**config.mk**
```make
export PLATFORM = asap7
export DESIGN_NAME = mc_control_unit
export DESIGN_NICKNAME = d
export VERILOG_FILES = /design/src/rtl/mc_cu_pkg.sv /design/src/rtl/mc_control_unit_alu_dec.sv /design/src/rtl/mc_control_unit.sv
export SDC_FILE = /design/constraint.sdc
export NUM_CORES = 1
export LEC_CHECK = 0
export ABC_AREA = 0
export BUFFER_PORTS_ARGS = -buffer_cell BUFx2_ASAP7_75t_R
export CORE_AREA = 1 1 9.3 7.4
export CORNER = TC
export DETAILED_ROUTE_END_ITERATION = 12
export DIE_AREA = 0 0 10.3 8.4
export GPL_TIMING_DRIVEN = 1
export PLACE_DENSITY = 0.76
export SLEW_MARGIN = 25
export SYNTH_ARGS = -nofsm -noshare
export SYNTH_HDL_FRONTEND = slang
export SYNTH_HIERARCHICAL = 1
export SYNTH_MINIMUM_KEEP_SIZE = 0
export SYNTH_SLANG_ARGS = --single-unit
```
**constraint.sdc**
```tcl
# times in ps, capacitances in fF
create_clock -name clk -period 918 [get_ports clk]
set_input_delay 45.9 -clock clk [delete_from_list [all_inputs] [get_ports clk]]
set_output_delay 45.9 -clock clk [all_outputs]
set_load 3 [all_outputs]
```
**src/rtl/mc_cu_pkg.sv**
```systemverilog
// Shared constants for the multicycle control unit: FSM state encodings,
// opcode and function-field values, and ALU operation codes.
package mc_cu_pkg;

  typedef enum logic [3:0] {
    ST_FETCH  = 4'd0,
    ST_DECODE = 4'd1,
    ST_MEMADR = 4'd2,
    ST_MEMRD  = 4'd3,
    ST_MEMWB  = 4'd4,
    ST_MEMWR  = 4'd5,
    ST_EXEC_R = 4'd6,
    ST_ALUWB  = 4'd7,
    ST_EXEC_I = 4'd8,
    ST_BRANCH = 4'd9,
    ST_JUMP   = 4'd10,
    ST_JR     = 4'd11,
    ST_JAL    = 4'd12,
    ST_TRAP   = 4'd15
  } state_e;

  localparam logic [5:0] OP_RTYPE = 6'h00;
  localparam logic [5:0] OP_J     = 6'h02;
  localparam logic [5:0] OP_JAL   = 6'h03;
  localparam logic [5:0] OP_BEQ   = 6'h04;
  localparam logic [5:0] OP_BNE   = 6'h05;
  localparam logic [5:0] OP_ADDI  = 6'h08;
  localparam logic [5:0] OP_ANDI  = 6'h0C;
  localparam logic [5:0] OP_ORI   = 6'h0D;
  localparam logic [5:0] OP_LW    = 6'h23;
  localparam logic [5:0] OP_SW    = 6'h2B;

  localparam logic [5:0] FN_SLL = 6'h00;
  localparam logic [5:0] FN_JR  = 6'h08;
  localparam logic [5:0] FN_ADD = 6'h20;
  localparam logic [5:0] FN_AND = 6'h24;
  localparam logic [5:0] FN_OR  = 6'h25;
  localparam logic [5:0] FN_NOR = 6'h27;
  localparam logic [5:0] FN_SLT = 6'h2A;

  localparam logic [3:0] ALU_AND = 4'b0000;
  localparam logic [3:0] ALU_OR  = 4'b0001;
  localparam logic [3:0] ALU_ADD = 4'b0010;
  localparam logic [3:0] ALU_SUB = 4'b0110;
  localparam logic [3:0] ALU_SLT = 4'b0111;
  localparam logic [3:0] ALU_NOR = 4'b1100;
  localparam logic [3:0] ALU_SLL = 4'b1111;

  // States that wait on the memory handshake and are covered by the timeout.
  function automatic logic is_wait_state(input state_e s);
    return (s == ST_FETCH) || (s == ST_MEMRD) || (s == ST_MEMWR);
  endfunction

endpackage

```
**src/rtl/mc_control_unit_alu_dec.sv**
```systemverilog
// Combinational instruction decoder: maps (op_code, func) to the ALU
// operation used in the execute stage and flags whether the instruction is
// supported. bne is only recognised when MC_CU_BNE_EN is defined.
module mc_alu_dec
  import mc_cu_pkg::*;
(
  input  logic [5:0] op_code_i,
  input  logic [5:0] func_i,
  output logic [3:0] alu_op_o,
  output logic       legal_o
);

  // Opcode/function lookup; unknown encodings leave legal_o low.
  always_comb begin
    alu_op_o = ALU_ADD;
    legal_o  = 1'b0;
    case (op_code_i)
      OP_RTYPE: begin
        case (func_i)
          FN_ADD: begin alu_op_o = ALU_ADD; legal_o = 1'b1; end
          FN_AND: begin alu_op_o = ALU_AND; legal_o = 1'b1; end
          FN_OR:  begin alu_op_o = ALU_OR;  legal_o = 1'b1; end
          FN_NOR: begin alu_op_o = ALU_NOR; legal_o = 1'b1; end
          FN_SLT: begin alu_op_o = ALU_SLT; legal_o = 1'b1; end
          FN_SLL: begin alu_op_o = ALU_SLL; legal_o = 1'b1; end
          FN_JR:  legal_o = 1'b1;
          default: legal_o = 1'b0;
        endcase
      end
      OP_LW, OP_SW, OP_J, OP_JAL: legal_o = 1'b1;
      OP_BEQ:  begin alu_op_o = ALU_SUB; legal_o = 1'b1; end
`ifdef MC_CU_BNE_EN
      OP_BNE:  begin alu_op_o = ALU_SUB; legal_o = 1'b1; end
`endif
      OP_ADDI: begin alu_op_o = ALU_ADD; legal_o = 1'b1; end
      OP_ANDI: begin alu_op_o = ALU_AND; legal_o = 1'b1; end
      OP_ORI:  begin alu_op_o = ALU_OR;  legal_o = 1'b1; end
      default: legal_o = 1'b0;
    endcase
  end

endmodule

```
**src/rtl/mc_control_unit.sv**
```systemverilog
// Multicycle MIPS-style control unit (Moore FSM) with a memory-wait timeout
// that traps. Optional macro MC_CU_BNE_EN adds bne decoding and the
// pc_cond_inv output; without it op_code 0x05 traps.
module mc_control_unit
  import mc_cu_pkg::*;
#(
  parameter int ALUOP_W     = 4,
  parameter int MEM_TIMEOUT = 15
) (
  input  logic               clk,
  input  logic               reset,
  input  logic [5:0]         op_code,
  input  logic [5:0]         func,
  input  logic               zero,
  input  logic               mem_ready,
  output logic               PCWrite,
  output logic               PCWriteCond,
  output logic               IorD,
  output logic               MemRead,
  output logic               MemWrite,
  output logic               IRWrite,
  output logic               MemtoReg,
  output logic               RegDst,
  output logic               RegWrite,
  output logic               ALUSrcA,
  output logic               JumpAndLink,
  output logic [1:0]         ALUSrcB,
  output logic [1:0]         PCSource,
  output logic [ALUOP_W-1:0] ALUOp,
`ifdef MC_CU_BNE_EN
  output logic               pc_cond_inv,
`endif
  output logic [3:0]         state,
  output logic               illegal
);

  state_e     state_q, state_d;
  logic [7:0] wait_q, wait_d;
  logic [3:0] alu_q;
  logic       rdst_q, store_q;
  logic [3:0] dec_alu_op;
  logic       dec_legal;
  logic       timeout;
  logic [3:0] alu_sel;
  logic       pcw, pcc, mwr, rw;

  mc_alu_dec u_alu_dec (
    .op_code_i (op_code),
    .func_i    (func),
    .alu_op_o  (dec_alu_op),
    .legal_o   (dec_legal)
  );

`ifdef MC_CU_BNE_EN
  logic bne_q;
  // Remember whether the branch being executed is bne.
  always_ff @(posedge clk) begin
    if (state_q == ST_DECODE) bne_q <= (op_code == OP_BNE);
  end
  assign pc_cond_inv = (state_q == ST_BRANCH) && bne_q;
`else
  logic unused_zero;
  assign unused_zero = zero;
`endif

  // State register; reset forces FETCH immediately.
  always_ff @(posedge clk or posedge reset) begin
    if (reset) state_q <= ST_FETCH;
    else       state_q <= state_d;
  end

  // Memory wait counter.
  always_ff @(posedge clk or posedge reset) begin
    if (reset) wait_q <= '0;
    else       wait_q <= wait_d;
  end

  // Latch the decoded instruction attributes once, in DECODE.
  always_ff @(posedge clk) begin
    if (state_q == ST_DECODE) begin
      alu_q   <= dec_alu_op;
      rdst_q  <= (op_code == OP_RTYPE);
      store_q <= (op_code == OP_SW);
    end
  end

  // Next-state logic, including the memory timeout and decode dispatch.
  always_comb begin
    state_d = state_q;
    timeout = (wait_q == 8'(MEM_TIMEOUT)) && !mem_ready;
    case (state_q)
      ST_FETCH:  if (mem_ready) state_d = ST_DECODE; else if (timeout) state_d = ST_TRAP;
      ST_DECODE: begin
        if (!dec_legal) state_d = ST_TRAP;
        else begin
          case (op_code)
            OP_LW, OP_SW:           state_d = ST_MEMADR;
            OP_RTYPE:               state_d = (func == FN_JR) ? ST_JR : ST_EXEC_R;
            OP_ADDI, OP_ANDI, OP_ORI: state_d = ST_EXEC_I;
`ifdef MC_CU_BNE_EN
            OP_BEQ, OP_BNE:         state_d = ST_BRANCH;
`else
            OP_BEQ:                 state_d = ST_BRANCH;
`endif
            OP_J:                   state_d = ST_JUMP;
            OP_JAL:                 state_d = ST_JAL;
            default:                state_d = ST_TRAP;
          endcase
        end
      end
      ST_MEMADR: state_d = store_q ? ST_MEMWR : ST_MEMRD;
      ST_MEMRD:  if (mem_ready) state_d = ST_MEMWB; else if (timeout) state_d = ST_TRAP;
      ST_MEMWR:  if (mem_ready) state_d = ST_FETCH; else if (timeout) state_d = ST_TRAP;
      ST_EXEC_R, ST_EXEC_I: state_d = ST_ALUWB;
      ST_MEMWB, ST_ALUWB, ST_BRANCH, ST_JUMP, ST_JR, ST_JAL: state_d = ST_FETCH;
      ST_TRAP:   state_d = ST_TRAP;
      default:   state_d = ST_TRAP;
    endcase
    // Clear on entry to a wait state, count stalled cycles while in one.
    wait_d = wait_q;
    if ((state_d != state_q) && is_wait_state(state_d)) wait_d = '0;
    else if (is_wait_state(state_q) && !mem_ready)       wait_d = wait_q + 8'd1;
  end

  // Output decode from the state register; only FETCH looks at mem_ready.
  always_comb begin
    pcw = 1'b0; pcc = 1'b0; mwr = 1'b0; rw = 1'b0;
    IorD = 1'b0; MemRead = 1'b0; IRWrite = 1'b0; MemtoReg = 1'b0;
    RegDst = 1'b0; ALUSrcA = 1'b0; JumpAndLink = 1'b0;
    ALUSrcB = 2'd0; PCSource = 2'd0; alu_sel = ALU_AND; illegal = 1'b0;
    case (state_q)
      ST_FETCH:  begin MemRead = 1'b1; IRWrite = mem_ready; pcw = mem_ready;
                       ALUSrcB = 2'd1; alu_sel = ALU_ADD; end
      ST_DECODE: begin ALUSrcB = 2'd3; alu_sel = ALU_ADD; end
      ST_MEMADR: begin ALUSrcA = 1'b1; ALUSrcB = 2'd2; alu_sel = ALU_ADD; end
      ST_MEMRD:  begin MemRead = 1'b1; IorD = 1'b1; end
      ST_MEMWR:  begin mwr = 1'b1; IorD = 1'b1; end
      ST_MEMWB:  begin rw = 1'b1; MemtoReg = 1'b1; end
      ST_EXEC_R: begin ALUSrcA = 1'b1; alu_sel = alu_q; end
      ST_EXEC_I: begin ALUSrcA = 1'b1; ALUSrcB = 2'd2; alu_sel = alu_q; end
      ST_ALUWB:  begin rw = 1'b1; RegDst = rdst_q; end
      ST_BRANCH: begin
        ALUSrcA = 1'b1; alu_sel = ALU_SUB; PCSource = 2'd1;
`ifdef MC_CU_BNE_EN
        pcc = bne_q ? ~zero : zero;
`else
        pcc = 1'b1;
`endif
      end
      ST_JUMP:   begin pcw = 1'b1; PCSource = 2'd2; end
      ST_JR:     begin pcw = 1'b1; PCSource = 2'd3; end
      ST_JAL:    begin pcw = 1'b1; PCSource = 2'd2; rw = 1'b1; JumpAndLink = 1'b1; end
      ST_TRAP:   illegal = 1'b1;
      default:   illegal = 1'b0;
    endcase
  end

  // Write strobes are held off for as long as reset is asserted.
  assign PCWrite     = pcw & ~reset;
  assign PCWriteCond = pcc & ~reset;
  assign MemWrite    = mwr & ~reset;
  assign RegWrite    = rw  & ~reset;
  assign ALUOp       = ALUOP_W'(alu_sel);
  assign state       = state_q;

endmodule

```
### Word-level counts from Yosys, hierarchy flattened

Cells that the tools add are included.

* register bits after elaboration: 18
* word-level logic and storage cells: 99
* output and inout port bits: 24
* input bits: 16

* bitwise gates (word level): 5
* multiplexer cells: 30
* equality and inequality tests: 31
* $add $sub $neg: 1
* reductions and logical operators: 27

Operators by type and width (count)
* $eq A6 B6 Y1 const B: 7
* $pmux W4 S7: 1
* $eq A4 B4 Y1 const B: 6
* $eq A6 B4 Y1 const B: 4
* $mux W4: 6
* $pmux W4 S6: 1
* $eq A4 B3 Y1 const B: 5
* $pmux W4 S5: 1
* $mux W8: 2
* $pmux W4 S4: 1
* $eq A4 B2 Y1 const B: 3
* $eq A6 B2 Y1 const B: 2
* $logic_not A6 Y1: 2
* $mux W1: 12
* $pmux W2 S3: 2
* $pmux W4 S3: 1
* $reduce_or A2 Y1: 6
* $reduce_or A3 Y1: 4
* $add A8 B1 Y8 const B: 1
* $eq A8 B4 Y1 const B: 1
* $logic_not A4 Y1: 2
* $reduce_or A8 Y1: 1
* $reduce_or A7 Y1: 1
* $eq A6 B3 Y1 const B: 1
* 12 further kinds: 21

### Logic depth before layout (Yosys ltp)

Gate-level depths: netlist of the first run.

* depth in word-level cells: 11
* gate-level depth with buffers: 11
* depth with buffers taken out: 10

### By module

Netlist of the first run, hierarchy kept.

Modules (own cells, without submodules)
* mc_control_unit: area each 23.357 um^2, times used 1, cells each 199
* mc_alu_dec: area each 3.893 um^2, times used 1, cells each 39

### Least setup slack after synthesis of the first run

Ideal clock, no wire load.

* kind: input port to flip-flop
* from: input port func[0]
* to: register wait_q[0]
* setup time: 20.1 ps
* path slack: 573.1 ps
* arrival time: 324.8 ps
* buffers on the path: 1
* required time: 897.9 ps
* cell stages on the path: 11
* path through: OR4x1 OA21x2 OAI21x1 AO32x1 NAND2x1 AO221x1 OR2x2 AO32x1 BUFx2 OAI21x1 OA211x2

* longest elaborated chain between the ends: 11

Ends and longest elaborated chain
* from (decl): line mc_control_unit.sv:13 `input logic [5:0] func,`
* $eq A6 B4 Y1 (tied with other cells): line mc_control_unit_alu_dec.sv:19 `case (func_i)`
* $reduce_or A7 Y1 (no source line) (*)
* $mux W1 (*): line mc_control_unit_alu_dec.sv:19
* $pmux W1 S2 (*): line mc_control_unit_alu_dec.sv:17 `case (op_code_i)`
* named net dec_legal: line mc_control_unit.sv:42 `logic dec_legal;`
* $mux W4 (*): line mc_control_unit.sv:94 `if (!dec_legal) state_d = ST_TRAP;`
* $pmux W4 S7 (*): line mc_control_unit.sv:91 `case (state_q)`
* named net state_d[0]: line mc_control_unit.sv:37 `state_e state_q, state_d;`
* $eq A4 B2 Y1 / $logic_not A4 Y1 (equally long branches): line mc_cu_pkg.sv:51 `return (s == ST_FETCH) || (s == ST_MEMRD) || (s == ST_MEMWR);`
* $logic_or A1 B1 Y1 (2 in series): line mc_cu_pkg.sv:51
* $logic_and A1 B1 Y1 (*): line mc_control_unit.sv:121 `if ((state_d != state_q) && is_wait_state(state_d)) wait_d = '0;`
* $mux W8 / $reduce_bool A2 Y1 (equally long branches)
* to (signal assigned): line mc_control_unit.sv:75 `else wait_q <= wait_d;`
* to (decl): line mc_control_unit.sv:38 `logic [7:0] wait_q, wait_d;`

Mark *: on every way through the listed nets, which the timed path passes. The rest lies on a longest branch.
A chain may end at the register's enable or synchronous reset.

### Worst setup path after layout of the first run

* from: register state_q[3], in the netlist state[3]
* to: register wait_q[6]

* longest elaborated chain between the ends: 8

Ends and longest elaborated chain
* from (decl): line mc_control_unit.sv:37
* from (signal assigned): line mc_control_unit.sv:69 `else state_q <= state_d;`
* $eq A4 B4 Y1 (tied with other cells): line mc_control_unit.sv:91
* $reduce_or A6 Y1 (tied with other cells): line mc_control_unit.sv:91
* $pmux W4 S7: line mc_control_unit.sv:91
* $eq A4 B2 Y1 / $logic_not A4 Y1 (equally long branches): line mc_cu_pkg.sv:51
* $logic_or A1 B1 Y1 (2 in series): line mc_cu_pkg.sv:51
* $logic_and A1 B1 Y1: line mc_control_unit.sv:121
* $mux W8 / $reduce_bool A2 Y1 (equally long branches)

Several ways; a longest one is shown, not always the timed one.

==> out/metrics.yaml, run 1 <==
status: "finished clean"
antennaDiodeCount: 0
synth_top_area_frac: 0.1669
ys_seq_area_frac: 0.2311
dp_cells: 320
p_per_area_nw_per_um2: 1390
dieWidth_um: 10.30
crit_chain: "INVx1, OR4x1, AO32x1, OA211x2, AND4x2, OAI21x1, OA211x2"
whs_ps: 21.12
clk_pin_slew_ps: 35
max_cap_viol_count: 0
yosys-top-cells-area: "DFFASRHQNx1 (17%), AO21x1 (8.3%), NOR2x1 (7.7%)"
cp_num_cells: 7
layout.nets: 295
synth_area_leader_cell: "DFFASRHQNx1"
holdBufCountCts: 0
numPortBuffers: 38
worstMarginPinSlew_ps: 166.3
grt_pass1_vias: 2059
yosysMostFrequentCell: "AO21x1"
fin_util: 0.6070
netlist_top_cells_count: "AO21x1 (26), INVx1 (25), NOR2x1 (24)"
finalCritPeriodShare: 0.4875
row_count: 23
post-dp-hpwl_um: 426.9
cts_buffers: 3
yosysWarnings: 33
dieArea_um2: 86.52
p_leak_nw: 28.34
slew_violations: 0
fin_cells: 324
vias: 2301
worst-endpoint-arrival_ps: 477
ant_nets: 0
avgSynthCellArea_um2: 0.1145
area_growth_syn_to_layout_pct: 14.29
rsz0062_at_grt: "no"
slew-limit-headroom: 0.4803
min_path_type: "primary input to asynchronous set/reset pin"
drc: 0
synth_seq_cells: 18
async_flop_share: 0.6667
cpPeakStageDelay_ps: 120
clk_latency_ps: 47
setup_violations: 0
core_area_um2: 51.31
finalHoldViolCount: 0
wl_m3_um: 241
fmax_ghz: 2.235
cts_setup_buffers: 0
gp_congestion: 0.5418
end_kind: "flip-flop"
grt_pass1_wl_um: 912
cts_tree: "done"
layout-drive-gt1-share: 0.3633
cpMostUsedCell: "OA211x2"
synth_flop_cell: "DFFASRHQNx1"
layout_min_cycle_time_ps: 447.5
ios: 40
synthCells: 238
ir_drop_uv: 786.6
critPathTopFamily: "compound AO/OA/AOI/OAI gates"
die_y_um: 8.400
cts_resized: 0
syn_area_um2: 27.25
cp.required_ps: 948
clockRootBuffer: "BUFx2"
dr_wl_m4_um: 65
path_class: "flip-flop to flip-flop"
fin_skew_ps: 5.487
via_per_inst: 7.102
ys_types: 41
wl_m2_um: 228
cp-start-kind: "flip-flop"
cts.htree.levels: 1
cts_buffer_depth: 2
first_iter_violations: 61
path_max_fanout: 15
grt_max_degree: 23
r2r_cells: 7
slowest_stage: "DFFASRHQNx1"
numClockSinks: 18
track_usage: 0.07948
wl_per_cell_um: 1.710
tns_ps: 0
num-fill-cells: 318
firstDrtPassIters: 4
wirelength_um: 554
gr-total-overflow: 0
critPathBufInv: 1
initial_core_util: 0.5311
[stage by stage]
stage          total power, mW  area [µm²]  setup slack [ps]
3_5_place_dp           0.02929       30.75             481.6
4_1_cts                0.04361       31.14             474.1
6_report               0.04330       31.14             470.5
2_1_floorplan          0.02642       27.73             573.1
5_1_grt                0.04454       31.14             458.7
3_3_place_gp           0.02918       30.75             482.7
[placed cells by master (no fill, tap or decap), types with 5 or more instances in the layout]
cell and n:
OR4x1 9, TIEHIx1 12, OA211x2 8, OA21x2 13, DFFASRHQNx1 12, INVx1 25
AND4x1 5, AO21x1 26, AO32x1 6, AND3x1 11, OR3x1 5, OR2x2 7
NOR2x1 24, AND2x2 12, NAND2x1 17, BUFx2 41, OAI21x1 5, DFFHQNx1 6
XOR2x2 5
[routing by layer]
layer	GRT usage	part of all wire	up-vias
M7	0	0	-
M1	-	-	901
M4	0.02785	0.12	18
M6	0	0	0
M2	0.1964	0.41	1221
M3	0.1417	0.44	161
M5	0.02189	0.032	0
[path summary, 6_finish.rpt]
kind,to,start,slack (ps)
max,wait_q[6],state[3],470
min,wait_q[1],reset,21
max reg2reg,wait_q[6],state[3],470
min reg2reg,store_q,store_q,74
max in group asynchronous,wait_q[6],reset,867
min in group clk,store_q,op_code[1],43
[cell type report]
cell class	instances	area (µm²)	share of cell area
clock buffer	4	0.3937	0.01264
inverter	27	1.210	0.03886
multi-input combinational	179	18.60	0.5974
sequential	18	6.299	0.2022
tap	46	1.341	0.04307
tie	12	0.5249	0.01685
timing repair buffer	38	2.770	0.08895
[report_power, final]
part	total [mW]	switching [mW]	internal (mW)
Clock	0.0147	0.00765	0.00702
Combinational	0.00905	0.00520	0.00382
Sequential	0.0196	0.000448	0.0191
Total	0.0433	0.0133	0.0300
[cells by family (layout without fill, tap and decap cells)]
group / Yosys count / after routing / synth area share
flops: 18 / 18 / 0.2311
xor+xnor: 7 / 7 / 0.04120
compound gates: 69 / 69 / 0.2761
buf+inv: 40 / 69 / 0.08454
fa+ha+maj: 2 / 2 / 0.009631
simple gates: 101 / 101 / 0.3558
other cells: 1 / 12 / 0.001605
[registers in the layout (all words and copies together), names as in the netlist]
register	flops
rdst_q	1
wait_q	8
alu_q	4
state	4
store_q	1
(Power assumes the default switching activity.)
==> run 2, diff against run 1 <==
==> constraint.sdc (replaced) <==
# times in ps, capacitances in fF
create_clock -name clk -period 430 [get_ports clk]
set_input_delay 21.5 -clock clk [delete_from_list [all_inputs] [get_ports clk]]
set_output_delay 21.5 -clock clk [all_outputs]
set_load 3 [all_outputs]
==> out/metrics.yaml, run 2 (synthesized netlist as in run 1, its figures left out) <==
status: "finished clean"
cp.required_ps: 459  # -488 ps
clk_pin_slew_ps: 36  # about the same
whs_ps: 12.64  # -8.486 ps
grt_pass1_wl_um: 944  # +3.5%
r2r-start: "state[2]"
cts_buffer_depth: 2  # unchanged
reg2reg_slack_ps: 60  # -410 ps
worst-endpoint-arrival_ps: 399  # -78 ps
cts_buffers: 3  # unchanged
grt_max_degree: 16  # -30%
wl_per_cell_um: 1.728  # +1.1%
layout.nets: 302  # +2.4%
initial_core_util: 0.5311  # unchanged
tns_ps: 0  # unchanged
die_y_um: 8.400  # unchanged
track_usage: 0.08237  # +0.002888
power.internal_mw: 0.05862  # +96%
p_leak_nw: 29.44  # +3.9%
post-dp-hpwl_um: 450.1  # +5.4%
layout_commonest_cell: "BUFx2"
most-common-layout-cells: "BUFx2 (43), AO21x1 (26), INVx1 (25)"
p_switching_mw: 0.02882  # +120%
numClockSinks: 18  # unchanged
netSwitchingFraction: 0.3295  # +0.02224
ir_drop_uv: 1348  # +71%
min_path_type: "primary input to asynchronous set/reset pin"
slew-limit-headroom: 0.6219  # +0.1416
finalCritPeriodShare: 0.8596  # +0.3721
power.share.clock: 0.299  # -0.040
finalHoldViolCount: 0  # unchanged
pwr-share-seq: 0.478  # +0.026
firstDrtPassIters: 4  # unchanged
largest_reg_flops: 8  # unchanged
slew_violations: 0  # unchanged
setup_violations: 0  # unchanged
comb_power_share: 0.223  # +0.014
dieArea_um2: 86.52  # unchanged
vias: 2338  # +1.6%
fin_cells: 331  # +2.2%
first_iter_violations: 34  # -44%
ant_nets: 0  # unchanged
gr-total-overflow: 0  # unchanged
dp_cells: 326  # +1.9%
area_growth_syn_to_layout_pct: 16.10
wirelength_um: 572  # +3.2%
cts_setup_buffers: 0  # unchanged
fin_skew_ps: 6.133  # +0.6461 ps
top_register: "wait_q"
end_kind: "flip-flop"
cts_tree: "done"
clk_latency_ps: 48  # about the same
drc: 0  # unchanged
layout-drive-gt1-share: 0.3789  # +0.01564
num-fill-cells: 304  # -4.4%
cp-startpoint: "state[2]"
cts_resized: 0  # unchanged
dieWidth_um: 10.30  # unchanged
path_max_fanout: 13  # -2
max_cap_viol_count: 0  # unchanged
fin_util: 0.6167  # +0.009661
path_class: "flip-flop to flip-flop"
cp-start-kind: "flip-flop"
row_count: 23  # unchanged
rsz0062_at_grt: "no"
core_area_um2: 51.31  # unchanged
r2r_cells: 8  # +1
ios: 40  # unchanged
antennaDiodeCount: 0  # unchanged
fmax_ghz: 2.705  # +21%
worstMarginPinSlew_ps: 121.0  # -45.31 ps
grt_pass1_vias: 2125  # +3.2%
clockRootBuffer: "BUFx2"
regToRegEndpoint: "wait_q[6]"
layout_min_cycle_time_ps: 369.6  # -77.88 ps
via_per_inst: 7.063  # -0.54%
numPortBuffers: 38  # unchanged
cts.htree.levels: 1  # unchanged
holdBufCountCts: 1  # +1
p_per_area_nw_per_um2: 2765  # +99%
gp_congestion: 0.5515  # +1.8%
[run 2: cell count changes in the layout (fill, tap and decap cells not counted)]
cell and delta:
BUFx3 +6, BUFx8 -1, BUFx2 +2
[run 2: power by group through the flow]
stage | Clock, mW | Combinational (mW) | Sequential [mW]
after floorplan | 0 | 0.0131 | 0.0432
after global placement | 0 | 0.0189 | 0.0434
after detailed placement | 0 | 0.0192 | 0.0434
after CTS | 0.0264 | 0.0194 | 0.0418
after global routing | 0.0275 | 0.0205 | 0.0418
final | 0.0261 | 0.0195 | 0.0418
[run 2: per-layer routing]
layer / wire, µm / vias to the layer above / global-route usage
M7: 0 / - / 0
M6: 0 / 0 / 0
M5: 14 / 0 / 0.01986
M4: 63 / 18 / 0.03014
M3: 251 / 149 / 0.1508
M2: 243 / 1256 / 0.2002
M1: - / 915 / -
[run 2: critical path: stages (launching register included)]
cell and delay [ps]:
DFFASRHQNx1 87, BUFx3 43, NAND2x1 27, OR2x2 33
OA21x2 23, OA211x2 31, AND4x2 39, AO22x2 34
OA211x2 31
[run 2: worst max-delay path by stage]
stage                      endpoint  slack, ps  cells past startpoint
after CTS                 wait_q[6]         64                      8
after global routing      wait_q[6]         54                      8
after floorplan           wait_q[0]         92                      8
after global placement    wait_q[6]         71                     11
final                     wait_q[6]         60                      8
after detailed placement  wait_q[0]         68                     11
[run 2: stage by stage]
| step | power, mW | area (µm²) | worst slack (ps) |
|---|---|---|---|
| after floorplan | 0.05637 | 27.73 | 91.53 |
| after detailed placement | 0.06259 | 31.27 | 67.53 |
| after global routing | 0.08981 | 31.64 | 54.40 |
| final | 0.08747 | 31.64 | 60.37 |
| after CTS | 0.08757 | 31.64 | 63.65 |
| after global placement | 0.06229 | 31.27 | 70.68 |
[run 2: layout make-up]
class / count / area (µm²) / share of cell area
clock buffer: 4 / 0.2916 / 0.009217
inverter: 27 / 1.210 / 0.03825
multi-input combinational: 179 / 18.60 / 0.5880
sequential: 18 / 6.299 / 0.1991
tap: 46 / 1.341 / 0.04240
tie: 12 / 0.5249 / 0.01659
timing repair buffer: 45 / 3.368 / 0.1065
